--- config.mk ---
export PLATFORM = ihp-sg13g2
export DESIGN_NAME = mult_writer
export DESIGN_NICKNAME = d
export VERILOG_FILES = /design/src/rtl/mult_writer_pkg.sv /design/src/rtl/mult_writer.sv
export SDC_FILE = /design/constraint.sdc
export NUM_CORES = 1
export LEC_CHECK = 0
export BUFFER_PORTS_ARGS = -buffer_cell sg13g2_buf_4
export CORE_MARGIN = 22
export CORE_UTILIZATION = 40
export DETAILED_ROUTE_END_ITERATION = 8
export HOLD_SLACK_MARGIN = 0.05
export MAX_ROUTING_LAYER = Metal4
export SETUP_SLACK_MARGIN = 0.1
export SYNTH_ARGS = -nofsm -noshare
export SYNTH_HDL_FRONTEND = slang
export SYNTH_SLANG_ARGS = --single-unit
--- constraint.sdc ---
create_clock -name clk -period 5.31 [get_ports clk]
set_input_delay 0.2655 -clock clk [delete_from_list [all_inputs] [get_ports clk]]
set_output_delay 0.2655 -clock clk [all_outputs]
set_load 0.005 [all_outputs]
--- src/rtl/mult_writer_pkg.sv ---
// mult_writer_pkg
// Shared constants for the multiply/writeback unit and its register file:
// writeback mode codes, FSM state encoding and the shift-add iteration count.
// Optional feature macro used by mult_writer: MULT_WRITER_SIGNED_EN.
package mult_writer_pkg;

    localparam int ITER_COUNT = 32;
    localparam int CNT_W      = 6;

    localparam logic [1:0] MUL_NONE = 2'd0;
    localparam logic [1:0] MUL_LOAD = 2'd1;
    localparam logic [1:0] MUL_ACC  = 2'd2;

    typedef enum logic [1:0] {
        ST_IDLE = 2'd0,
        ST_RUN  = 2'd1,
        ST_WB   = 2'd2
    } state_t;

    // Two's-complement magnitude of a 32-bit value. 0x80000000 maps to
    // itself, which is the correct unsigned magnitude.
    function automatic logic [31:0] abs32(input logic [31:0] v);
        return v[31] ? (~v + 32'd1) : v;
    endfunction

endpackage

--- src/rtl/mult_writer.sv ---
// mult_writer
// Sequential 32x32 radix-2 shift-add multiplier that hands a 64-bit product
// to the register file as a one-cycle writeback pulse (load or accumulate).
// Fixed latency: write_enable rises on the 33rd edge after the accepting edge.
//
// Ports:
//   clk, rst                  clock, asynchronous active-high reset
//   start, acc, is_signed     request, accumulate mode, signed operands
//   op_a, op_b                32-bit operands (sampled with start)
//   busy                      operation in flight (through the writeback cycle)
//   write_enable, mul         writeback pulse and mode (MUL_NONE/LOAD/ACC)
//   write_data_1/2            product low / high word, held between pulses
//
// Macro MULT_WRITER_SIGNED_EN: when defined, is_signed=1 multiplies operand
// magnitudes and negates the result if signs differ. Undefined: unsigned only.
module mult_writer
    import mult_writer_pkg::*;
(
    input  logic        clk,
    input  logic        rst,
    input  logic        start,
    input  logic        acc,
    input  logic        is_signed,
    input  logic [31:0] op_a,
    input  logic [31:0] op_b,
    output logic        busy,
    output logic        write_enable,
    output logic [1:0]  mul,
    output logic [31:0] write_data_1,
    output logic [31:0] write_data_2
);

    state_t             r_state;
    state_t             w_next;
    logic [CNT_W-1:0]   r_cnt;
    logic [63:0]        r_mcand;
    logic [31:0]        r_mplier;
    logic [63:0]        r_prod;
    logic               r_acc;
    logic               r_busy;
    logic               r_we;
    logic [1:0]         r_mul;
    logic [31:0]        r_wd1;
    logic [31:0]        r_wd2;

    logic               w_accept;
    logic               w_last;
    logic [31:0]        w_a_mag;
    logic [31:0]        w_b_mag;
    logic [63:0]        w_result;

`ifdef MULT_WRITER_SIGNED_EN
    logic               r_neg;
    logic               w_neg;

    always_comb begin
        w_a_mag  = (is_signed && op_a[31]) ? abs32(op_a) : op_a;
        w_b_mag  = (is_signed && op_b[31]) ? abs32(op_b) : op_b;
        w_neg    = is_signed && (op_a[31] ^ op_b[31]);
        w_result = r_neg ? (~r_prod + 64'd1) : r_prod;
    end
`else
    always_comb begin
        w_a_mag  = op_a;
        w_b_mag  = op_b;
        w_result = r_prod;
    end
`endif

    // busy also covers the cycle the pulse is on the outputs, so a start
    // presented as WB drops back to IDLE is not taken.
    assign w_accept = (r_state == ST_IDLE) && start && !r_busy;
    assign w_last   = (r_cnt == CNT_W'(ITER_COUNT - 1));

    always_ff @(posedge clk or posedge rst) begin
        if (rst) r_state <= ST_IDLE;
        else     r_state <= w_next;
    end

    always_comb begin
        w_next = r_state;
        case (r_state)
            ST_IDLE: if (w_accept) w_next = ST_RUN;
            ST_RUN:  if (w_last)   w_next = ST_WB;
            ST_WB:                 w_next = ST_IDLE;
            default:               w_next = ST_IDLE;
        endcase
    end

    // Shift-add datapath: one multiplier bit per RUN cycle, no early-out.
    always_ff @(posedge clk or posedge rst) begin
        if (rst) begin
            r_mcand  <= '0;
            r_mplier <= '0;
            r_prod   <= '0;
            r_cnt    <= '0;
            r_acc    <= 1'b0;
`ifdef MULT_WRITER_SIGNED_EN
            r_neg    <= 1'b0;
`endif
        end else if (w_accept) begin
            r_mcand  <= {32'd0, w_a_mag};
            r_mplier <= w_b_mag;
            r_prod   <= '0;
            r_cnt    <= '0;
            r_acc    <= acc;
`ifdef MULT_WRITER_SIGNED_EN
            r_neg    <= w_neg;
`endif
        end else if (r_state == ST_RUN) begin
            if (r_mplier[0]) r_prod <= r_prod + r_mcand;
            r_mcand  <= r_mcand << 1;
            r_mplier <= r_mplier >> 1;
            r_cnt    <= r_cnt + CNT_W'(1);
        end
    end

    // Registered outputs: the pulse is launched from the WB state, which puts
    // it on the 33rd edge after acceptance.
    always_ff @(posedge clk or posedge rst) begin
        if (rst) begin
            r_busy <= 1'b0;
            r_we   <= 1'b0;
            r_mul  <= MUL_NONE;
            r_wd1  <= '0;
            r_wd2  <= '0;
        end else begin
            r_busy <= (w_next != ST_IDLE) || (r_state == ST_WB);
            r_we   <= (r_state == ST_WB);
            r_mul  <= (r_state == ST_WB) ? (r_acc ? MUL_ACC : MUL_LOAD) : MUL_NONE;
            if (r_state == ST_WB) begin
                r_wd1 <= w_result[31:0];
                r_wd2 <= w_result[63:32];
            end
        end
    end

    assign busy         = r_busy;
    assign write_enable = r_we;
    assign mul          = r_mul;
    assign write_data_1 = r_wd1;
    assign write_data_2 = r_wd2;

endmodule

==> impl_metrics.yaml, run 1 <==
flow_run:
  maxCapViolations: 0
sta:
  rsz0062_at_grt: "no"
  fin_ws_ns: 2.71
  slew-limit-headroom_pct: 76.3
  layout_min_cycle_time_ns: 2.60
  fin_crit_sh_pct: 48.9
  timing.hold.ws_ns: 0.126
  fin_skew_ns: 0.0127
  setup_viol: 0
  timing.fmax_ghz: 0.385
  hold_viol: 0
  fin_setup_tns_ns: 0
  maxSlewViolCount: 0
  drv_fanout: 0
  worst_pin_slew_ns: 0.593
final_layout:
  fin_util_pct: 44.7
  drive_above_1_share_pct: 10.1
  fill_cells: 4014
  diodes: 0
  fin_nets: 2026
  final_common_cell: "nand2_1"
  final-seq-area_um2: 11600
  most-common-layout-cells: "238 x nand2_1, 237 x dfrbpq_1, 221 x o21ai_1"
  synthToLayoutAreaGrowth_pct: 10.1
  multi_input_area_um2: 13000
clocking:
  clock_latency_ns: 0.30
  htreeDepth: 3
  clockRootBuffer: "buf_8"
  cts_setup_buffers: 0
  cts_sinks: 237
  cts_buffers: 39
  cts_hold_buf: 0
  clockBufferDepth: 3
  tritoncts: "done"
  clk_pin_slew_ns: 0.03
  cts_resized: 0
worst_setup_path:
  worst_path_max_delay_cell: "nor4_2"
  cp_top_family: "simple AND/OR/NAND/NOR gates"
  crit_chain: "xnor2_1 > or4_1 > nand3b_1 > nor4_2 > nand3_1 > nand3_1 > a21oi_2 > o21ai_1 > xor2_1 > o21ai_1 > mux2_1"
  endpoint: "r_prod[56]"
  max_stage_delay_ns: 0.30
  arrival_ns: 2.77
  crit_required_ns: 5.48
  end_kind: "flip-flop"
  cp-start-kind: "flip-flop"
  cp.depth: 11
  path_buf_inv: 0
  reg2reg_from: "r_prod[34]"
  critPathMaxFanout: 7
  r2r_cells: 11
  timing.rr.end: "r_prod[56]"
  worstSetupPathType: "reg -> reg"
  worstSetupStartpoint: "r_prod[34]"
  reg2reg_slack_ns: 2.71
min_path:
  holdPathStages: 3
  hold_path.class: "in -> reg"
floorplanning:
  tapCellCount: 0
  die_y_um: 305
  row_count: 68
  io-pin-count: 137
  initial_core_util_pct: 40.6
  die_area_um2: 92700
  die_w_um: 305
  core_region_area_um2: 66900
synthesis:
  synth_seq_area_share_pct: 42.8
  synth.avg_cell_area_um2: 14.7
  synth_cell_type_count: 35
  ys.flop_type: "dfrbpq_1"
  syn_inst: 1852
  synth.net_count: 1921
  yosysWarningCount: 1
  ys_ff_latch: 237
  netlist_area_um2: 27100
pwr:
  power_mw: 7.13
  pwr_density_cell_nw_per_um2: 239
  leakagePower_nw: 2480
  peakVddDrop_mv: 6.20
detailed_routing:
  postRouteAntennaNets: 0
  first_iter_violations: 577
  totalWireLength_mm: 54.1
  wl_metal4_mm: 1.61
  drt-vias-per-instance: 6.55
  wl_metal3_mm: 24.3
  vias: 12800
  wl_metal2_mm: 28.2
  wire_per_inst_um: 27.6
  route.detailed.drc: 0
  dr.pass1.iters: 5
global_route:
  grt_pass1_vias: 12900
  grt_pass1_wl_mm: 85.4
  grtUsageTotal_pct: 10.4
  antenna_found_initial: 0
  grt_max_degree: 9
  grt-ovfl-total: 0
placed_design:
  port_buffers: 135
  gp_congestion: 0.648
  dp_hpwl_mm: 42.0
  preCtsSetupSlack_ns: 2.73
outcome:
  status: "finished clean"
==> cells by family (layout without fill, tap and decap cells) <==
kind of cell / Yosys count / in the layout / synth area share, %
and+or+nand+nor: 681 / 681 / 21.8
buffers and inverters: 311 / 417 / 9.22
muxes: 55 / 55 / 3.68
xor gates and xnor gates: 89 / 89 / 4.76
AOI/OAI and AO/OA: 479 / 479 / 17.8
DFF: 237 / 237 / 42.8
==> final cells by class <==
class,count,share of cell area [%]
clock buffer,42,5.64
inverter,78,1.42
multi-input combinational,1304,43.6
sequential,237,38.8
timing repair buffer,297,10.5
==> power by group <==
| part | switching, mW | total (mW) | internal, mW |
|---|---|---|---|
| clock | 0.548 | 1.56 | 1.01 |
| combinational | 1.14 | 1.95 | 0.811 |
| sequential | 0.423 | 3.62 | 3.20 |
| total | 2.11 | 7.13 | 5.02 |
==> state kept, by name, indices dropped and copies added (netlist names), 2 cells and up <==
signal,count
mul,2
r_cnt,6
r_mcand,64
r_mplier,32
r_prod,64
r_state,2
write_data_1,32
write_data_2,32
==> tightest hold or removal path: stages <==
cell     delay (ns)
buf_4          0.06
nand2_1        0.03
o21ai_1        0.04
==> worst min path at each step <==
stage,slack [ns],from,to
final,0.13,op_a[24],r_mcand[24]
after global routing,0.1,op_a[17],r_mcand[17]
after CTS,0.09,op_a[24],r_mcand[24]
after detailed placement,0.26,r_acc,mul[0]
after global placement,0.25,r_acc,mul[0]
after floorplan,0.24,r_acc,mul[0]
==> metrics by stage <==
step                cell area (um2)  std cells
floorplan                     27100       1852
global placement              28200       1916
detailed placement            28200       1916
CTS                           29900       1958
global route                  29900       1958
finish                        29900       1958
==> synth_stat cells (all sizes together), types with 21 or more instances <==
cell / n / area, um2
dfrbpq: 237 / 11600
nand3: 54 / 490
a21o: 62 / 787
xor2: 29 / 421
xnor2: 60 / 871
nand2: 241 / 1760
and2: 55 / 499
inv: 78 / 425
a21oi: 99 / 920
nor2: 134 / 998
buf: 233 / 2080
o21ai: 221 / 2000
nor4: 21 / 283
a22oi: 77 / 835
nor3: 58 / 533
mux2: 55 / 998
==> layer usage <==
layer   GRT usage [%]  up-vias  share of wire [%]
Metal1              -     6661                  -
Metal2           18.2     5893                 52
Metal3           12.1      274                 45
Metal4          0.304        0                3.0
Metal5              -        -                  0
Power figures use the tool's default switching activity.
==> inputs of run 2 (changes only) <==
- clock period: 5.31 -> 2.2 ns (I/O delays scaled with it)
==> run 2 against run 1 <==
Compared with the run above:
- routed wire length increased by 7.4%
- first-iteration DRC count up 28%
- register-to-register slack worse by 2.7 ns
- combinational power grew to 2.9 times the previous value
- non-clock buffer count rose by 289
- critical endpoint is now r_prod[51]
- setup slack lost 2.7 ns
- largest cell class unchanged
- clock skew rose by 0.0022 ns
- sequential share of layout area is 3.6 points lower
- clock power increased by 140%
- critical path depth increased by 6
- sequential cell count did not move
- final area up 10%
==> impl_metrics.yaml, run 2 (synthesis results as in run 1) <==
floorplanning:
  die_y_um: 305
  initial_core_util_pct: 40.6
  io-pin-count: 137
  die_w_um: 305
  tapCellCount: 0
  die_area_um2: 92700
  row_count: 68
  core_region_area_um2: 66900
sta:
  hold_viol: 0
  worst_pin_slew_ns: 0.518
  setup_viol: 0
  fin_skew_ns: 0.0150
  fin_crit_sh_pct: 98.5
  layout_min_cycle_time_ns: 2.17
  timing.fmax_ghz: 0.461
  slew-limit-headroom_pct: 79.3
  rsz0062_at_grt: "yes"
  maxSlewViolCount: 0
  fin_setup_tns_ns: 0
  drv_fanout: 0
  fin_ws_ns: 0.0323
final_layout:
  final_cells: 2247
  drive_above_1_share_pct: 13.3
  fin_util_pct: 49.4
  most-common-layout-cells: "334 x buf_1, 236 x nand2_1, 221 x o21ai_1"
  diodes: 0
  synthToLayoutAreaGrowth_pct: 21.6
  fin_nets: 2315
  fill_cells: 3862
  final_common_cell: "buf_1"
  reg_top3: "r_mcand x64, r_prod x64"
clocking:
  tritoncts: "done"
  clock_latency_ns: 0.31
  clockBufferDepth: 3
  clockRootBuffer: "buf_8"
  htreeDepth: 3
  clk_pin_slew_ns: 0.03
  cts_sinks: 237
  cts_buffers: 39
worst_setup_path:
  end_kind: "flip-flop"
  worstSetupPathType: "reg -> reg"
  max_stage_delay_ns: 0.20
  path_buf_inv: 5
  cp_top_family: "compound AO/OA/AOI/OAI gates"
  crit_required_ns: 2.38
  crit_chain: "a22oi_1 > o21ai_1 > buf_2 > buf_1 > a21oi_2 > o21ai_1 > a21o_2 > nand3_1 > buf_4 > buf_2 > nand3_1 > buf_2 > a21o_1 > o21ai_1 > a21o_1 > nand4_1 > nand4_1"
  worst_path_max_delay_cell: "dfrbpq_2"
  cp-start-kind: "flip-flop"
  arrival_ns: 2.35
  critPathMaxFanout: 5
global_route:
  grt_pass1_vias: 13900
  grtUsageTotal_pct: 11.1
  grt-ovfl-total: 0
  grt_max_degree: 9
  antenna_found_initial: 0
  grt_pass1_wl_mm: 90.8
detailed_routing:
  first_iter_violations: 739
  route.detailed.drc: 0
  wl_metal2_mm: 30.3
  drt-vias-per-instance: 6.26
  wl_metal4_mm: 1.87
  totalWireLength_mm: 58.1
  postRouteAntennaNets: 0
  vias: 14100
  wire_per_inst_um: 25.9
  wl_metal3_mm: 26.0
  dr.pass1.iters: 4
flow_run:
  maxCapViolations: 0
pwr:
  peakVddDrop_mv: 10.4
  leakagePower_nw: 2330
  pwr_density_cell_nw_per_um2: 542
placed_design:
  preCtsSetupSlack_ns: -0.0224
  dp_hpwl_mm: 44.1
  dp_cells: 2062
  gp_congestion: 0.653
  port_buffers: 135
outcome:
  status: "finished clean"
min_path:
  hold_path.class: "in -> reg"
run 2: report_power, final:
part,total (mW),internal (mW),switching (mW)
Clock,3.75,2.44,1.31
Sequential,8.50,7.73,0.767
Combinational,5.66,2.40,3.26
run 2: metrics by stage:
step	area [um2]	total power, mW	hold slack [ns]
after global routing	33000	18.9	0.241
final	33000	17.9	0.267
after detailed placement	29300	13.8	0.259
after CTS	32600	17.8	0.222
after floorplan	27200	12.3	0.206
after global placement	29300	13.7	0.260
run 2: worst register-to-register path, stage delays in order, from the launching register on:
cell and delay [ns]:
dfrbpq_2 0.20, a22oi_1 0.08, o21ai_1 0.06, buf_2 0.09, buf_1 0.08, a21oi_2 0.09, o21ai_1 0.10, a21o_2 0.18
nand3_1 0.07, buf_4 0.11, buf_2 0.08, nand3_1 0.15, buf_2 0.13, a21o_1 0.12, o21ai_1 0.17, a21o_1 0.15
nand4_1 0.12, nand4_1 0.06
run 2: area by class of cell:
| type | instances | area (um2) | area share, % |
|---|---|---|---|
| clock buffers | 42 | 1690 | 5.11 |
| inverters | 78 | 430 | 1.30 |
| multi-input cells | 1304 | 13200 | 40.0 |
| flip-flops and latches | 237 | 11600 | 35.3 |
| repair buffers | 586 | 6050 | 18.3 |
run 2: path summary, 6_finish.rpt:
check,slack [ns],to,cells after the start,from
max,0.03,r_prod[51],17,r_mcand[1]
min,0.27,r_state[0],4,start
max reg2reg,0.03,r_prod[51],17,r_mcand[1]
min reg2reg,0.27,mul[0],1,r_acc
max in group asynchronous,1.07,write_data_1[12],6,rst
min in group asynchronous,0.42,write_data_2[26],3,rst
run 2: repair_timing:
action | in CTS | in global routing
resized for setup | 34 | 45
setup buffers | 45 | 32
endpoints found under the hold margin | 66 | 0
hold buffers | 66 | 0
setup endpoints to repair | 18 | 39
pin swaps | 40 | 77
run 2: routing by layer:
layer	part of all wire [%]	vias up	GRT usage [%]
Metal1	-	7258	-
Metal2	52	6444	19.6
Metal3	45	355	13.2
Metal4	3.2	0	0.0875
Metal5	0	-	-
==> inputs of run 3 (changes only) <==
- HOLD_SLACK_MARGIN: 0.05 -> 0.08
- REMOVE_ABC_BUFFERS: default -> 1
- TNS_END_PERCENT: default -> 30
==> run 3 against run 2 <==
Compared with the run above:
- die area did not move
- largest cell class unchanged
- cell count fell by 0.89%
- setup slack got worse by 0.23 ns
- maximum frequency fell by 9.8%
- total power barely moved
- highest routed layer unchanged
- routed wire length rose by 1.9%
- clock-buffer cell count did not move
- the run now ends with setup timing unresolved
==> impl_metrics.yaml, run 3 (synthesis results as in run 1) <==
outcome:
  status: "finished, violations left"
  violations: "setup timing"
pwr:
  p_int_mw: 12.6
  peakVddDrop_mv: 21.3
  combPwrFrac_pct: 31.6
  power_mw: 17.9
  pwr_density_cell_nw_per_um2: 544
  sw_frac_of_total_pct: 29.9
  seq_power_share_pct: 47.4
  leakagePower_nw: 2330
  p_switching_mw: 5.35
  clkPwrFrac_pct: 21.0
global_route:
  antenna_found_initial: 0
  grt_pass1_vias: 14000
  top_usage_layer: "Metal2"
  use_metal3_pct: 12.7
  grt_use_metal2_pct: 20.5
  grt_max_degree: 9
  grtUsageTotal_pct: 11.3
  metal4_usage_pct: 0.106
  grt-ovfl-total: 0
  grt_pass1_wl_mm: 92.3
detailed_routing:
  postRouteAntennaNets: 0
  first_iter_violations: 681
  dr.pass1.iters: 5
  route.detailed.drc: 0
  totalWireLength_mm: 59.2
  vias: 14000
  drt-vias-per-instance: 6.30
  wire_per_inst_um: 26.6
sta:
  rsz0062_at_grt: "yes"
  setup_viol: 12
  drv_fanout: 0
  fin_crit_sh_pct: 109
  fin_skew_ns: 0.00974
  timing.hold.ws_ns: 0.215
  hold_viol: 0
  maxSlewViolCount: 0
  layout_min_cycle_time_ns: 2.40
  slew-limit-headroom_pct: 79.1
  timing.fmax_ghz: 0.416
  worst_pin_slew_ns: 0.525
  fin_ws_ns: -0.202
floorplanning:
  io-pin-count: 137
  row_count: 68
  die_y_um: 305
  core_region_area_um2: 66900
  die_area_um2: 92700
  tapCellCount: 0
  die_w_um: 305
  initial_core_util_pct: 40.6
placed_design:
  port_buffers: 135
  gp_congestion: 0.628
  placed_cell_area_um2: 29200
  dp_hpwl_mm: 44.6
worst_setup_path:
  cp-start-kind: "flip-flop"
  arrival_ns: 2.56
  crit_top_cell: "buf_2"
  reg2reg_from: "r_prod[0]"
  worst_path_max_delay_cell: "dfrbpq_2"
  crit_required_ns: 2.36
  critPathMaxFanout: 3
  reg2reg_slack_ns: -0.20
  end_kind: "flip-flop"
  path_buf_inv: 22
  cp_top_family: "buffers and inverters"
  r2r_cells: 29
  timing.rr.end: "r_prod[3]"
  max_stage_delay_ns: 0.19
  worstSetupPathType: "reg -> reg"
clocking:
  tritoncts: "done"
  clock_latency_ns: 0.30
  clockBufferDepth: 3
  cts_buffers: 39
  clockRootBuffer: "buf_8"
  cts_sinks: 237
  htreeDepth: 3
  clk_pin_slew_ns: 0.03
final_layout:
  diodes: 0
  synthToLayoutAreaGrowth_pct: 21.2
  most-common-layout-cells: "304 x buf_1, 235 x nand2_1, 221 x o21ai_1"
  final_common_cell: "buf_1"
  fin_util_pct: 49.2
  fin_nets: 2295
  reg_top3: "r_mcand x64, r_prod x64"
  drive_above_1_share_pct: 14.3
  final_cell_area_um2: 32900
min_path:
  hold_path.class: "in -> reg"
  holdCritStartpoint: "start"
  hold_end: "r_state[0]"
  holdPathStages: 4
flow_run:
  maxCapViolations: 0
-- run 3: cell count changes in the layout (fill, tap and decap cells not counted), sizes merged --
cell / delta
dlygate4sd3: -1
buf: -19
-- run 3: through the flow --
| step | cells | setup slack (ns) | setup TNS (ns) |
|---|---|---|---|
| after floorplan | 1619 | -4.96 | -1063.32 |
| after global placement | 2046 | -0.0176 | -0.0223 |
| after detailed placement | 2046 | -0.0162 | -0.0162 |
| after CTS | 2196 | 0.0389 | 0 |
| after global routing | 2227 | -0.350 | -5.58 |
| final | 2227 | -0.202 | -0.635 |
-- run 3: what timing repair did --
item / CTS / global route
hold buffers: 65 / 0
pin swaps: 29 / 80
setup buffers: 43 / 31
setup endpoints to repair: 20 / 48
endpoints found under the hold margin: 65 / 0
resized for setup: 38 / 62
-- run 3: power groups by stage --
stage | sequential (mW) | combinational (mW) | clock [mW]
finish | 8.50 | 5.65 | 3.76
global route | 8.62 | 6.30 | 3.96
CTS | 8.50 | 5.48 | 3.81
detailed placement | 8.51 | 5.28 | 0
global placement | 8.48 | 5.15 | 0
floorplan | 8.63 | 3.21 | 0
-- run 3: worst max-delay path by stage --
| stage | end | depth (start not counted) | start | slack [ns] |
|---|---|---|---|---|
| floorplan | r_cnt[1] | 4 | r_state[0] | -4.96 |
| global placement | r_prod[63] | 15 | r_prod[1] | -0.02 |
| detailed placement | r_prod[63] | 15 | r_mcand[1] | -0.02 |
| CTS | r_prod[63] | 14 | r_prod[11] | 0.04 |
| global route | r_prod[3] | 29 | r_prod[0] | -0.35 |
| finish | r_prod[3] | 29 | r_prod[0] | -0.20 |
-- run 3: cell type report --
class,instances,area (um2)
clock buffer,42,1690
multi-input combinational,1304,13200
timing repair buffer,566,5910
sequential,237,11600
fill,3917,34000
inverter,78,425
-- run 3: worst min-delay path: stages --
cell,delay [ns]
buf_4,0.06
inv_1,0.04
or4_1,0.19
o21ai_1,0.07
-- run 3: metal layers --
metal,wire length (um),part of all wire [%]
Metal5,0,0
Metal4,2110,3.6
Metal3,25600,43
Metal2,31500,53
